===== config.mk =====
export PLATFORM = asap7
export DESIGN_NAME = dsa_ctrl_fsm
export DESIGN_NICKNAME = d
export VERILOG_FILES = /design/src/rtl/dsa_pkg.sv /design/src/rtl/dsa_ctrl_fsm.sv
export SDC_FILE = /design/constraint.sdc
export NUM_CORES = 1
export LEC_CHECK = 0
export ABC_AREA = 1
export BUFFER_PORTS_ARGS = -buffer_cell BUFx2_ASAP7_75t_R
export CAP_MARGIN = 0
export CORE_ASPECT_RATIO = 1.4
export CORE_UTILIZATION = 54
export CORNER = TC
export DETAILED_ROUTE_END_ITERATION = 10
export PLACE_DENSITY = 0.83
export SYNTH_ARGS = -nofsm -noshare
export SYNTH_HDL_FRONTEND = slang
export SYNTH_SLANG_ARGS = --single-unit

===== constraint.sdc =====
# times in ps, capacitances in fF
create_clock -name clk -period 360 [get_ports clk]
set_input_delay 18 -clock clk [delete_from_list [all_inputs] [get_ports clk]]
set_output_delay 18 -clock clk [all_outputs]
set_load 1 [all_outputs]

===== src/rtl/dsa_pkg.sv =====
// Shared types for the DSA bilinear-interpolation controller.
package dsa_pkg;

    localparam int PIX_IDX_W = 16;

    typedef enum logic [1:0] {
        S_IDLE = 2'd0,
        S_REQ  = 2'd1,
        S_WAIT = 2'd2,
        S_DONE = 2'd3
    } dsa_state_t;

endpackage


===== src/rtl/dsa_ctrl_fsm.sv =====
// Frame sequencer: start -> next_pixel one cycle later; one pixel per REQ/WAIT pair.
// Stalls in WAIT until done_pixel; start is only accepted while idle.
module dsa_ctrl_fsm
    import dsa_pkg::*;
#(
    parameter int IMG_WIDTH  = 8,
    parameter int IMG_HEIGHT = 8
) (
    input  logic                 clk,
    input  logic                 rst,
    input  logic                 start,
    input  logic                 done_pixel,
    input  logic [PIX_IDX_W-1:0] total_pixels,
    output logic                 busy,
    output logic                 ready,
    output logic                 next_pixel,
    output logic [PIX_IDX_W-1:0] pixel_index
);

    localparam int                 FALLBACK_INT = IMG_WIDTH * IMG_HEIGHT;
    localparam logic [PIX_IDX_W-1:0] FALLBACK_CNT = PIX_IDX_W'(FALLBACK_INT);

    dsa_state_t           state;
    dsa_state_t           state_nxt;
    logic [PIX_IDX_W-1:0] count;
    logic                 last_pixel;

    assign last_pixel = (pixel_index == (count - PIX_IDX_W'(1)));

    always_comb begin
        state_nxt  = state;
        busy       = 1'b0;
        ready      = 1'b0;
        next_pixel = 1'b0;
        unique case (state)
            S_IDLE: begin
                ready = 1'b1;
                if (start) state_nxt = S_REQ;
            end
            S_REQ: begin
                busy       = 1'b1;
                next_pixel = 1'b1;
                state_nxt  = S_WAIT;
            end
            S_WAIT: begin
                busy = 1'b1;
                if (done_pixel) state_nxt = last_pixel ? S_DONE : S_REQ;
            end
            S_DONE: begin
                ready     = 1'b1;
                state_nxt = S_IDLE;
            end
            default: state_nxt = S_IDLE;
        endcase
    end

    always_ff @(posedge clk or posedge rst) begin
        if (rst) begin
            state       <= S_IDLE;
            pixel_index <= '0;
            count       <= '0;
        end else begin
            state <= state_nxt;
            if (state == S_IDLE && start) begin
                // A zero request means "whole image".
                count       <= (total_pixels == '0) ? FALLBACK_CNT : total_pixels;
                pixel_index <= '0;
            end else if (state == S_WAIT && done_pixel && !last_pixel) begin
                pixel_index <= pixel_index + PIX_IDX_W'(1);
            end
        end
    end

endmodule


Yosys cells after proc, flatten, opt, wreduce, memory -nomap -nowiden
Cells that the tools add are included.
{"block": "totals", "romBits": 0, "latch_bits": 0, "n_memories": 0, "ram_bits": 0, "word_cells": 31, "reg_bits": 34, "inputBits": 20}
{"block": "op_classes", "shift": 0, "div_mod_pow": 0, "magnitude_cmp": 0, "reduce_logical": 10, "n_eq_ne": 6, "mul": 0, "muxes": 10, "n_addsub": 2, "n_bitwise": 0}
{"cell": "2-to-1 mux 16 bit", "count": 3}
{"cell": "adder 16 x 1 -> 16 bit (second input constant)", "count": 1}
{"cell": "== test 16 bit", "count": 1}
{"cell": "logical NOT 16 bit", "count": 1}
{"cell": "subtractor 16 x 1 -> 16 bit (second input constant)", "count": 1}
{"cell": "one-hot mux 2 bit (4 select lines)", "count": 1}
{"cell": "2-to-1 mux 2 bit", "count": 3}
{"cell": "== test 2 bit (second input constant)", "count": 2}
{"cell": "!= test 2 bit (second input constant)", "count": 2}
{"cell": "OR reduction 2 bit", "count": 2}
{"cell": "logical AND 1 bit", "count": 3}
{"cell": "2-to-1 mux 1 bit", "count": 3}
{"cell": "== test 2 x 1 -> 1 bit (second input constant)", "count": 1}
{"cell": "logical NOT 2 bit", "count": 1}
{"cell": "AND reduction 2 bit", "count": 1}
{"cell": "nonzero test 2 bit", "count": 1}
{"cell": "logical NOT 1 bit", "count": 1}

Longest topological paths before layout
Gate-level depths: netlist of the first run.
{"block": "depth", "ltp_word": 6, "depth_mapped": 14, "depth_no_buf": 13}

Worst setup path before layout of the first run
OpenSTA, ideal clock, no wires.
{"block": "synth_path", "path_type": "register -> register", "start": "reg count[1]", "end": "reg pixel_index[13]", "stages_incl_launch_ff": 13, "arrival_time_ps": 349.7, "required_time_ps": 332.1, "setup_slack_ps": -17.5, "period_less_slack_ps": 377.5, "setup_ps": 27.9, "cell_sequence": "DFFASRHQNx1 -> NAND2x2 -> NOR2x2 -> NAND2x2 -> XOR2x2 -> INVx1 -> NOR3x1 -> NAND2x1 -> NOR2x1 -> AOI21x1 -> BUFx6f -> NAND2x1 -> OAI21x1"}
{"block": "synth_via", "elab_chain_len": 5}
{"item": "from (decl)", "line_no": "dsa_ctrl_fsm.sv:25", "source": "logic [PIX_IDX_W-1:0] count;"}
{"item": "from (signal assigned)", "line_no": "dsa_ctrl_fsm.sv:66", "source": "count <= (total_pixels == '0) ? FALLBACK_CNT : total_pixels;"}
{"item": "subtractor 16 x 1 -> 16 bit", "line_no": "dsa_ctrl_fsm.sv:28", "source": "assign last_pixel = (pixel_index == (count - PIX_IDX_W'(1)));"}
{"item": "== test 16 bit", "line_no": "dsa_ctrl_fsm.sv:28"}
{"item": "logical NOT 1 bit", "line_no": "dsa_ctrl_fsm.sv:68", "source": "end else if (state == S_WAIT && done_pixel && !last_pixel) begin"}
{"item": "logical AND 1 bit", "line_no": "dsa_ctrl_fsm.sv:68"}
{"item": "nonzero test 2 bit (no source line)"}
{"item": "to (signal assigned)", "line_no": "dsa_ctrl_fsm.sv:69", "source": "pixel_index <= pixel_index + PIX_IDX_W'(1);"}
{"item": "to (decl)", "line_no": "dsa_ctrl_fsm.sv:17", "source": "output logic [PIX_IDX_W-1:0] pixel_index"}
No other way between the ends.
A chain may end at the register's enable or synchronous reset.

Worst setup path after layout of the first run
{"block": "layout_path", "start": "reg count[0]", "end": "reg pixel_index[12]"}
The elaborated chain is that of the path after synthesis.

==> qor.csv, run 1 <==
stage;metric;value;unit
synthesis;synth-simple-area-share;0.360;
pwr;total_power;0.703;mW
placed_design;dp_hpwl;610;um
sta;hold_viol_final;0;
grt;grt.m4_usage;0.0228;
flow_run;drv_cap;0;
clocking;htreeDepth;2;
synthesis;synthXorXnorAreaFrac;0.0724;
pwr;vdd_drop_max;4160;uV
floorplan;die-area;119;um^2
sta;finalSetupTns;0;ps
setup_path;critPathLaunchType;flip-flop;
grt;use_m3;0.191;
synthesis;synth_compound_area_frac;0.187;
clocking;cts_root_buf;BUFx2;
placed_design;dp.cells;494;
route;drtIter0Drc;24;
setup_path;path_class;reg2reg;
clocking;clk_pin_slew;37;ps
route;drc;0;
clocking;clk-insertion-delay-late;55;ps
sta;worst_slew_pin_slew;131;ps
setup_path;max_stage_delay;76;ps
grt;grt_pass1_vias;3100;
floorplan;die_y;12.5;um
synthesis;ys_warn_count;1;
min_path;whs_endpoint;state[1];
placed_design;io_buffers;38;
setup_path;worstSetupEndpointType;flip-flop;
grt;grt_busiest_layer;M3;
floorplan;core-area;76.5;um^2
layout;seq_area;12.9;um^2
layout;fillers;375;
grt;gr-total-overflow;0;
clocking;clkSinkCount;34;
sta;fin_crit_sh;0.982;
route;drt-total-wl;793;um
layout;drive_gt1_frac;0.370;
clocking;clock_path_buffers;2;
sta;final.setup.worst_slack;6.58;ps
layout;syn2layout_area_growth;28.3;%
floorplan;die_w;9.50;um
pwr;p_leak;41.2;nW
min_path;hold_depth;4;
status;status;finished, final reports clean;
layout;multi_input_area;26.5;um^2
setup_path;crit_path_max_fanout;8;
layout;layout.nets;489;
synthesis;netlist_instances;335;
synthesis;synth_area;42.5;um^2
sta;layout_min_cycle_time;353;ps
synthesis;syn_area_per_cell;0.127;um^2
layout;final_core_util;0.713;
floorplan;num_rows;38;
sta;report.final.slew_viol_count;0;
setup_path;r2r_end;pixel_index[12];
pwr;p_per_area;12900;nW/um^2
layout;final_cells;546;
setup_path;required;395;ps
setup_path;timing.rr.start;count[0];
synthesis;synth_comb_area_leader;simple AND/OR/NAND/NOR gates;
synthesis;synth_seq_area_share;0.303;
setup_path;ff2ff_path_depth;13;
setup_path;cpMostUsedCell;NAND2x1;
setup_path;worstPathArrival;388;ps
route;first_pass_iters;2;
placed_design;gp_congestion;0.557;
route;vias;3152;
synthesis;synth_cell_types;29;
min_path;hold_path_class;in2reg;
sta;slew_headroom;0.590;
synthesis;synth-adder-area-share;0;
layout;antenna_cells;0;
min_path;min_from;done_pixel;
clocking;cts_tree;built;
placed_design;pre_cts_ws;2.39;ps
floorplan;io_pins;39;
setup_path;critPathSlowestCell;DFFASRHQNx1;
setup_path;r2r_slack;7;ps
sta;setup_viol;0;
floorplan;initial_core_util;0.556;
grt;grt_max_degree;39;
layout;layout_common_cells;BUFx2 (75), NOR2x1 (54), INVx1 (44);
grt;grt_usage;0.0872;
sta;finClkSkew;6.83;ps
synthesis;ys_ff_latch;34;
grt;m2_usage;0.184;
route;final_antenna_net_count;0;
route;via_per_inst;5.77;
grt;grt_pass1_wl;1330;um
clocking;numCtsBuffers;5;
setup_path;crit_path_cell_trace;NAND2x2, BUFx3, NOR2x1, XOR2x2, XOR2x2, NAND2x1, INVx1, NAND2x1, NOR2x1, AOI21x1, BUFx6f, OAI21x1, NAND2x1;
route;routedWlPerCell;1.45;um
sta;max_freq;2.83;GHz
sta;rsz0062_at_grt;true;
layout;final_common_cell;BUFx2;
## cell usage after synthesis
library cell / number / area share
BUFx2: 6 / 0.010
XNOR2x2: 3 / 0.011
INVx2: 8 / 0.011
INVx1: 45 / 0.046
OAI21x1: 29 / 0.080
NOR2x2: 13 / 0.045
TIEHIx1: 1 / 0.0010
OR2x2: 1 / 0.0021
AND4x1: 1 / 0.0024
AND2x2: 4 / 0.0082
AOI211x1: 1 / 0.0041
AND3x1: 7 / 0.014
OR4x1: 1 / 0.0024
XOR2x2: 14 / 0.053
OR5x1: 2 / 0.0055
BUFx3: 1 / 0.0021
BUFx6f: 2 / 0.0069
NAND2x1: 36 / 0.074
OA21x2: 7 / 0.017
NOR2x1: 56 / 0.12
AO21x1: 18 / 0.037
NAND3x2: 1 / 0.0069
DFFASRHQNx1: 34 / 0.30
NAND3x1: 9 / 0.034
XOR2x1: 2 / 0.0082
OR3x1: 2 / 0.0041
NOR3x1: 5 / 0.019
NAND2x2: 8 / 0.027
AOI21x1: 18 / 0.049
## routing by layer
metal	wire [um]	up-vias
M2	271	1683
M5	22	0
M4	74	23
M6	0	0
M3	425	167
M1	-	1279
M7	0	-
## worst max-delay path by stage
stage                         from         endpoint  slack (ps)  cells past startpoint
detailed placement  pixel_index[1]  pixel_index[15]           2                     12
global route              count[0]  pixel_index[11]          -9                     12
global placement    pixel_index[1]  pixel_index[15]           8                     12
finish                    count[0]  pixel_index[12]           7                     13
CTS                       count[1]   pixel_index[2]         0.7                     12
floorplan                 count[1]  pixel_index[14]         -17                     12
## critical path: cells and delay by family, from the launching register on
| family | cells | cell delay, ps |
|---|---|---|
| compound gates | 2 | 32 |
| flops | 1 | 76 |
| buf+inv | 3 | 64 |
| xor+xnor | 2 | 63 |
| simple gates | 6 | 95 |
## registers in the layout, indices dropped and copies added (netlist names)
signal       cells
state            2
pixel_index     16
count           16
## through the flow
step | area, um^2 | hold WS, ps
floorplan | 44.0 | 25.9
global placement | 50.1 | 43.6
detailed placement | 50.1 | 44.2
CTS | 53.3 | 2.26
global route | 54.5 | 0.755
finish | 54.5 | 4.75
## kinds of logic after synthesis
logic type | after synthesis
compound gates | 73
xor+xnor | 19
buf+inv | 62
flops | 34
other cells | 1
simple gates | 146
## final cells by class
class                           count  share of cell area
Clock buffer                        6              0.0104
Clock inverter                      2             0.00348
Inverter                           53              0.0449
Multi-Input combinational cell    238               0.486
Sequential cell                    34               0.236
Tap cell                           76              0.0406
Tie cell                           34              0.0273
Timing Repair Buffer              103               0.151
## power breakdown
group | internal [mW] | switching, mW | leakage (nW) | total (mW)
clock network | 0.0289 | 0.0429 | 0.878 | 0.0718
registers | 0.134 | 0.0312 | 5.37 | 0.165
logic | 0.204 | 0.262 | 35.0 | 0.466
total | 0.366 | 0.336 | 41.2 | 0.703
## repair_timing
| item | 4_1_cts | 5_1_grt |
|---|---|---|
| hold endpoints to repair | 51 | 0 |
| pin swaps | 2 | 19 |
| setup buffers | 1 | 11 |
| hold buffers | 32 | 0 |
| gates resized for setup | 0 | 7 |
| setup endpoints to repair | 2 | 16 |
Power figures use the tool's default switching activity.
==> run 2: changes to the inputs <==
--- a/config.mk
+++ b/config.mk
@@ -8,7 +8,7 @@
 export ABC_AREA = 1
 export BUFFER_PORTS_ARGS = -buffer_cell BUFx2_ASAP7_75t_R
 export CAP_MARGIN = 0
-export CORE_ASPECT_RATIO = 1.4
+export CORE_ASPECT_RATIO = 0.9
 export CORE_UTILIZATION = 54
 export CORNER = TC
 export DETAILED_ROUTE_END_ITERATION = 10
==> run 2 against run 1 <==
Against the previous run:
- maximum frequency fell by 2.0%
- utilization rose by 0.48 points
- critical endpoint is now pixel_index[8]
- largest cell class unchanged
- critical path depth did not move
- routed wire length rose by 10%
- highest routed layer unchanged
- combinational power fell by 0.9%
- the flow now finishes with violations (setup timing)
==> qor.csv, run 2 (same netlist as run 1, synthesis figures left out) <==
stage;metric;value;unit
sta;worst_slew_pin_slew;140;ps
grt;grt_usage;0.0887;
setup_path;r2r_end;pixel_index[8];
sta;setup_viol;1;
clocking;clk-insertion-delay-late;54;ps
placed_design;io_buffers;38;
sta;report.final.slew_viol_count;0;
pwr;vdd_drop_max;3960;uV
min_path;min_from;done_pixel;
sta;hold_viol_final;0;
layout;final_core_util;0.718;
placed_design;detailed_place.area;49.7;um^2
setup_path;worstSetupEndpointType;flip-flop;
setup_path;timing.rr.start;count[0];
grt;gr-total-overflow;0;
layout;syn2layout_area_growth;27.1;%
layout;layout_common_cells;BUFx2 (75), NOR2x1 (56), INVx1 (44);
grt;grt_pass1_vias;2996;
clocking;numCtsBuffers;5;
clocking;cts_tree;built;
floorplan;die_w;11.4;um
setup_path;r2r_slack;-0.6;ps
floorplan;core-area;75.2;um^2
flow_run;drv_cap;0;
placed_design;dp_hpwl;619;um
route;vias;3241;
setup_path;critPathLaunchType;flip-flop;
sta;rsz0062_at_grt;true;
layout;postLayoutCellArea;54.0;um^2
status;status;finished, violations left;
clocking;clk_pin_slew;33;ps
route;first_pass_iters;4;
route;dr_wl_m4;100;um
clocking;htreeDepth;2;
sta;final.setup.worst_slack;-0.639;ps
layout;top_regs;count (16), pixel_index (16), state (2);
setup_path;required;395;ps
layout;layout.nets;489;
sta;max_freq;2.77;GHz
clocking;clock_path_buffers;2;
route;final_antenna_net_count;0;
status;violations;setup timing;
route;drt-total-wl;875;um
grt;grt_max_degree;39;
setup_path;crit_end;pixel_index[8];
route;routedWlPerCell;1.65;um
sta;layout_min_cycle_time;361;ps
setup_path;path_class;reg2reg;
sta;hold_slack;2.54;ps
route;drc;0;
route;drtIter0Drc;72;
floorplan;num_rows;30;
route;wirelength_m2;297;um
min_path;hold_path_class;in2reg;
setup_path;ff2ff_path_depth;13;
floorplan;initial_core_util;0.565;
route;via_per_inst;6.12;
sta;finalSetupTns;-0.639;ps
sta;slew_headroom;0.562;
floorplan;io_pins;39;
pwr;total_power;0.709;mW
pwr;p_leak;41.1;nW
placed_design;gp_congestion;0.539;
route;dr_wl_m3;453;um
layout;antenna_cells;0;
sta;finClkSkew;5.21;ps
pwr;p_per_area;13100;nW/um^2
clocking;cts_root_buf;BUFx2;
setup_path;crit_path_max_fanout;8;
sta;fin_crit_sh;1.00;
clocking;clkSinkCount;34;
layout;drive_gt1_frac;0.366;
grt;grt_pass1_wl;1340;um
setup_path;worstPathArrival;396;ps
setup_path;crit_start;count[0];
floorplan;die-area;118;um^2
layout;final_common_cell;BUFx2;
floorplan;die_y;10.4;um
run 2: cell count changes in the layout (fill, tap and decap cells not counted):
| cell | before | now |
|---|---|---|
| BUFx10 | 1 | 0 |
| NOR2x1 | 54 | 56 |
| BUFx8 | 0 | 3 |
| BUFx4f | 0 | 2 |
| INVx4 | 1 | 0 |
| NOR2x2 | 15 | 13 |
| INVx5 | 1 | 0 |
| BUFx6f | 4 | 2 |
run 2: critical path: stages (launching register included):
cell and delay [ps]:
DFFASRHQNx1 74, NAND2x2 28, NOR2x2 32, BUFx3 29, AOI21x1 20, NAND2x1 15
OAI21x1 12, NOR3x1 17, NAND2x1 15, NOR2x1 13, AOI21x1 20, BUFx6f 28
OAI21x1 17, NAND2x2 19
run 2: where the power goes:
group | total, mW | switching [mW] | leakage (nW) | internal, mW
Combinational | 0.462 | 0.262 | 34.6 | 0.201
Clock | 0.0798 | 0.0380 | 1.06 | 0.0418
Sequential | 0.167 | 0.0332 | 5.37 | 0.134
Total | 0.709 | 0.333 | 41.1 | 0.376
run 2: worst min-delay path by stage:
stage / to / cells past startpoint
final: state[1] / 4
after global routing: state[1] / 4
after CTS: state[1] / 4
after detailed placement: count[12] / 2
after global placement: count[12] / 2
after floorplan: count[0] / 1
run 2: cell type report:
cell class	instances	area, um^2
flip-flops and latches	34	12.9
fillers	368	21.2
clock buffers	8	0.889
tie cells	34	1.49
well taps	60	1.75
multi-input cells	238	26.4
inverters	53	2.45
repair buffers	103	8.16
run 2: layer usage:
| layer | track usage | share of wire | up-vias |
|---|---|---|---|
| M6 | 0 | 0 | 0 |
| M7 | 0 | 0 | - |
| M2 | 0.200 | 0.34 | 1755 |
| M4 | 0.0237 | 0.11 | 17 |
| M5 | 0.0245 | 0.026 | 0 |
| M1 | - | - | 1280 |
| M3 | 0.183 | 0.52 | 189 |
run 2: repair_timing:
action,CTS,global route
endpoints found under the setup margin,0,16
resized for setup,0,4
hold buffers,32,0
endpoints found under the hold margin,47,0
setup buffers,0,10
run 2: through the flow:
stage	setup slack, ps	std cells
6_report	-0.639	530
5_1_grt	-10.1	530
4_1_cts	0.436	518
3_5_place_dp	2.71	478
3_3_place_gp	8.26	478
2_1_floorplan	-17.5	368
==> run 3: changes to the inputs <==
--- a/config.mk
+++ b/config.mk
@@ -13,6 +13,7 @@
 export CORNER = TC
 export DETAILED_ROUTE_END_ITERATION = 10
 export PLACE_DENSITY = 0.83
+export RECOVER_POWER = 100
 export SYNTH_ARGS = -nofsm -noshare
 export SYNTH_HDL_FRONTEND = slang
 export SYNTH_SLANG_ARGS = --single-unit
==> constraint.sdc (replaced) <==
# times in ps, capacitances in fF
create_clock -name clk -period 315 [get_ports clk]
set_input_delay 15.75 -clock clk [delete_from_list [all_inputs] [get_ports clk]]
set_output_delay 15.75 -clock clk [all_outputs]
set_load 1 [all_outputs]
==> run 3 against run 2 <==
Against the previous run:
- sequential power grew 14%
- via count grew 9.3%
- the flow still finishes with violations (setup timing)
- register-to-register slack worse by 42 ps
==> qor.csv, run 3 (same netlist as run 1, synthesis figures left out) <==
stage;metric;value;unit
status;status;finished, violations left;
status;violations;setup timing;
clocking;clk_pin_slew;40;ps
sta;rsz0062_at_grt;true;
clocking;cts_root_buf;BUFx2;
layout;drive_gt1_frac;0.405;
layout;postLayoutCellArea;56.9;um^2
layout;layout_common_cells;BUFx2 (84), NOR2x1 (54), BUFx3 (51);
route;via_per_inst;6.28;
clocking;clk-insertion-delay-late;56;ps
sta;hold_slack;7.47;ps
grt;gr-total-overflow;0;
setup_path;timing.rr.start;count[0];
grt;grt_pass1_vias;3331;
placed_design;gp_congestion;0.553;
grt;grt_usage;0.107;
sta;max_freq;2.80;GHz
sta;finClkSkew;6.79;ps
layout;top_regs;count (16), pixel_index (16), state (2);
sta;hold_viol_final;0;
setup_path;crit_path_max_fanout;8;
placed_design;io_buffers;38;
layout;antenna_cells;0;
clocking;clock_path_buffers;2;
setup_path;r2r_slack;-42;ps
layout;syn2layout_area_growth;33.8;%
min_path;whs_endpoint;count[14];
grt;grt_pass1_wl;1590;um
route;vias;3543;
setup_path;required;365;ps
setup_path;critPathLaunchType;flip-flop;
min_path;hold_path_class;in2reg;
grt;grt_max_degree;39;
placed_design;dp_hpwl;674;um
setup_path;worstPathArrival;407;ps
layout;final_cells;564;
sta;slew_headroom;0.528;
setup_path;path_class;reg2reg;
placed_design;detailed_place.area;53.4;um^2
floorplan;die-area;118;um^2
layout;fillers;343;
floorplan;die_w;11.4;um
setup_path;ff2ff_path_depth;12;
min_path;min_from;total_pixels[14];
sta;layout_min_cycle_time;357;ps
placed_design;dp.cells;518;
pwr;total_power;0.864;mW
min_path;hold_depth;4;
clocking;numCtsBuffers;5;
setup_path;r2r_end;pixel_index[8];
floorplan;core-area;75.2;um^2
flow_run;drv_cap;0;
pwr;vdd_drop_max;5960;uV
route;drt-total-wl;963;um
sta;final.setup.worst_slack;-42.2;ps
floorplan;initial_core_util;0.565;
route;drc;0;
layout;layout.nets;523;
clocking;htreeDepth;2;
sta;report.final.slew_viol_count;0;
clocking;clkSinkCount;34;
route;final_antenna_net_count;0;
pwr;p_leak;45.8;nW
pwr;p_per_area;15200;nW/um^2
layout;multi_input_area;26.5;um^2
layout;seq_area;12.9;um^2
sta;worst_slew_pin_slew;151;ps
route;routedWlPerCell;1.71;um
route;first_pass_iters;2;
floorplan;die_y;10.4;um
sta;setup_viol;17;
clocking;cts_tree;built;
setup_path;worstSetupEndpointType;flip-flop;
sta;fin_crit_sh;1.13;
route;drtIter0Drc;30;
floorplan;io_pins;39;
layout;final_common_cell;BUFx2;
floorplan;num_rows;30;
## run 3: area by class of cell
| cell class | instances | share of cell area |
|---|---|---|
| clock buffers | 5 | 0.00641 |
| clock inverters | 3 | 0.00436 |
| inverters | 53 | 0.0420 |
| multi-input cells | 238 | 0.466 |
| flip-flops and latches | 34 | 0.227 |
| well taps | 60 | 0.0308 |
| tie cells | 34 | 0.0261 |
| repair buffers | 137 | 0.198 |
## run 3: worst max-delay path by stage
stage	from	end	slack, ps	cells after the start
after floorplan	count[1]	pixel_index[14]	-62	12
after global placement	count[1]	pixel_index[0]	-23	12
after detailed placement	count[1]	pixel_index[0]	-31	12
after CTS	count[0]	pixel_index[8]	-31	12
after global routing	count[0]	pixel_index[11]	-50	12
final	count[0]	pixel_index[8]	-42	12
## run 3: stage by stage
step,setup TNS [ps],util,setup WS (ps)
after detailed placement,-430,0.709,-30.8
after global routing,-719,0.756,-50.2
after floorplan,-949,-,-62.5
after global placement,-334,0.709,-23.4
after CTS,-428,0.755,-31.1
final,-588,0.756,-42.2
## run 3: routing by layer
| layer | GRT usage | wire length (um) | up-vias |
|---|---|---|---|
| M1 | - | - | 1347 |
| M2 | 0.231 | 307 | 1921 |
| M3 | 0.231 | 527 | 247 |
| M4 | 0.0241 | 102 | 28 |
| M5 | 0.0298 | 25 | 0 |
| M6 | 0 | 0 | 0 |
| M7 | 0 | 0 | - |
## run 3: repair_timing
item / in CTS / in global routing
setup endpoints to repair: 16 / 17
hold buffers: 34 / 0
endpoints found under the hold margin: 52 / 0
setup buffers: 1 / 3
gates resized for setup: 4 / 1
pin swaps: 10 / 14
## run 3: worst max-delay path, cell delays in order (launching register included)
cell         delay [ps]
DFFASRHQNx1          80
NAND2x2              25
NOR2x2               31
NAND2x2              31
XOR2x2               35
BUFx3                20
NAND3x1              16
NOR2x1               14
NAND2x1              16
OAI21x1              18
BUFx6f               27
NAND3x1              22
NAND2x2              11
## run 3: where the power goes
group	switching, mW	total [mW]	internal, mW
sequential	0.0374	0.190	0.153
combinational	0.324	0.602	0.278
clock	0.0510	0.0716	0.0206
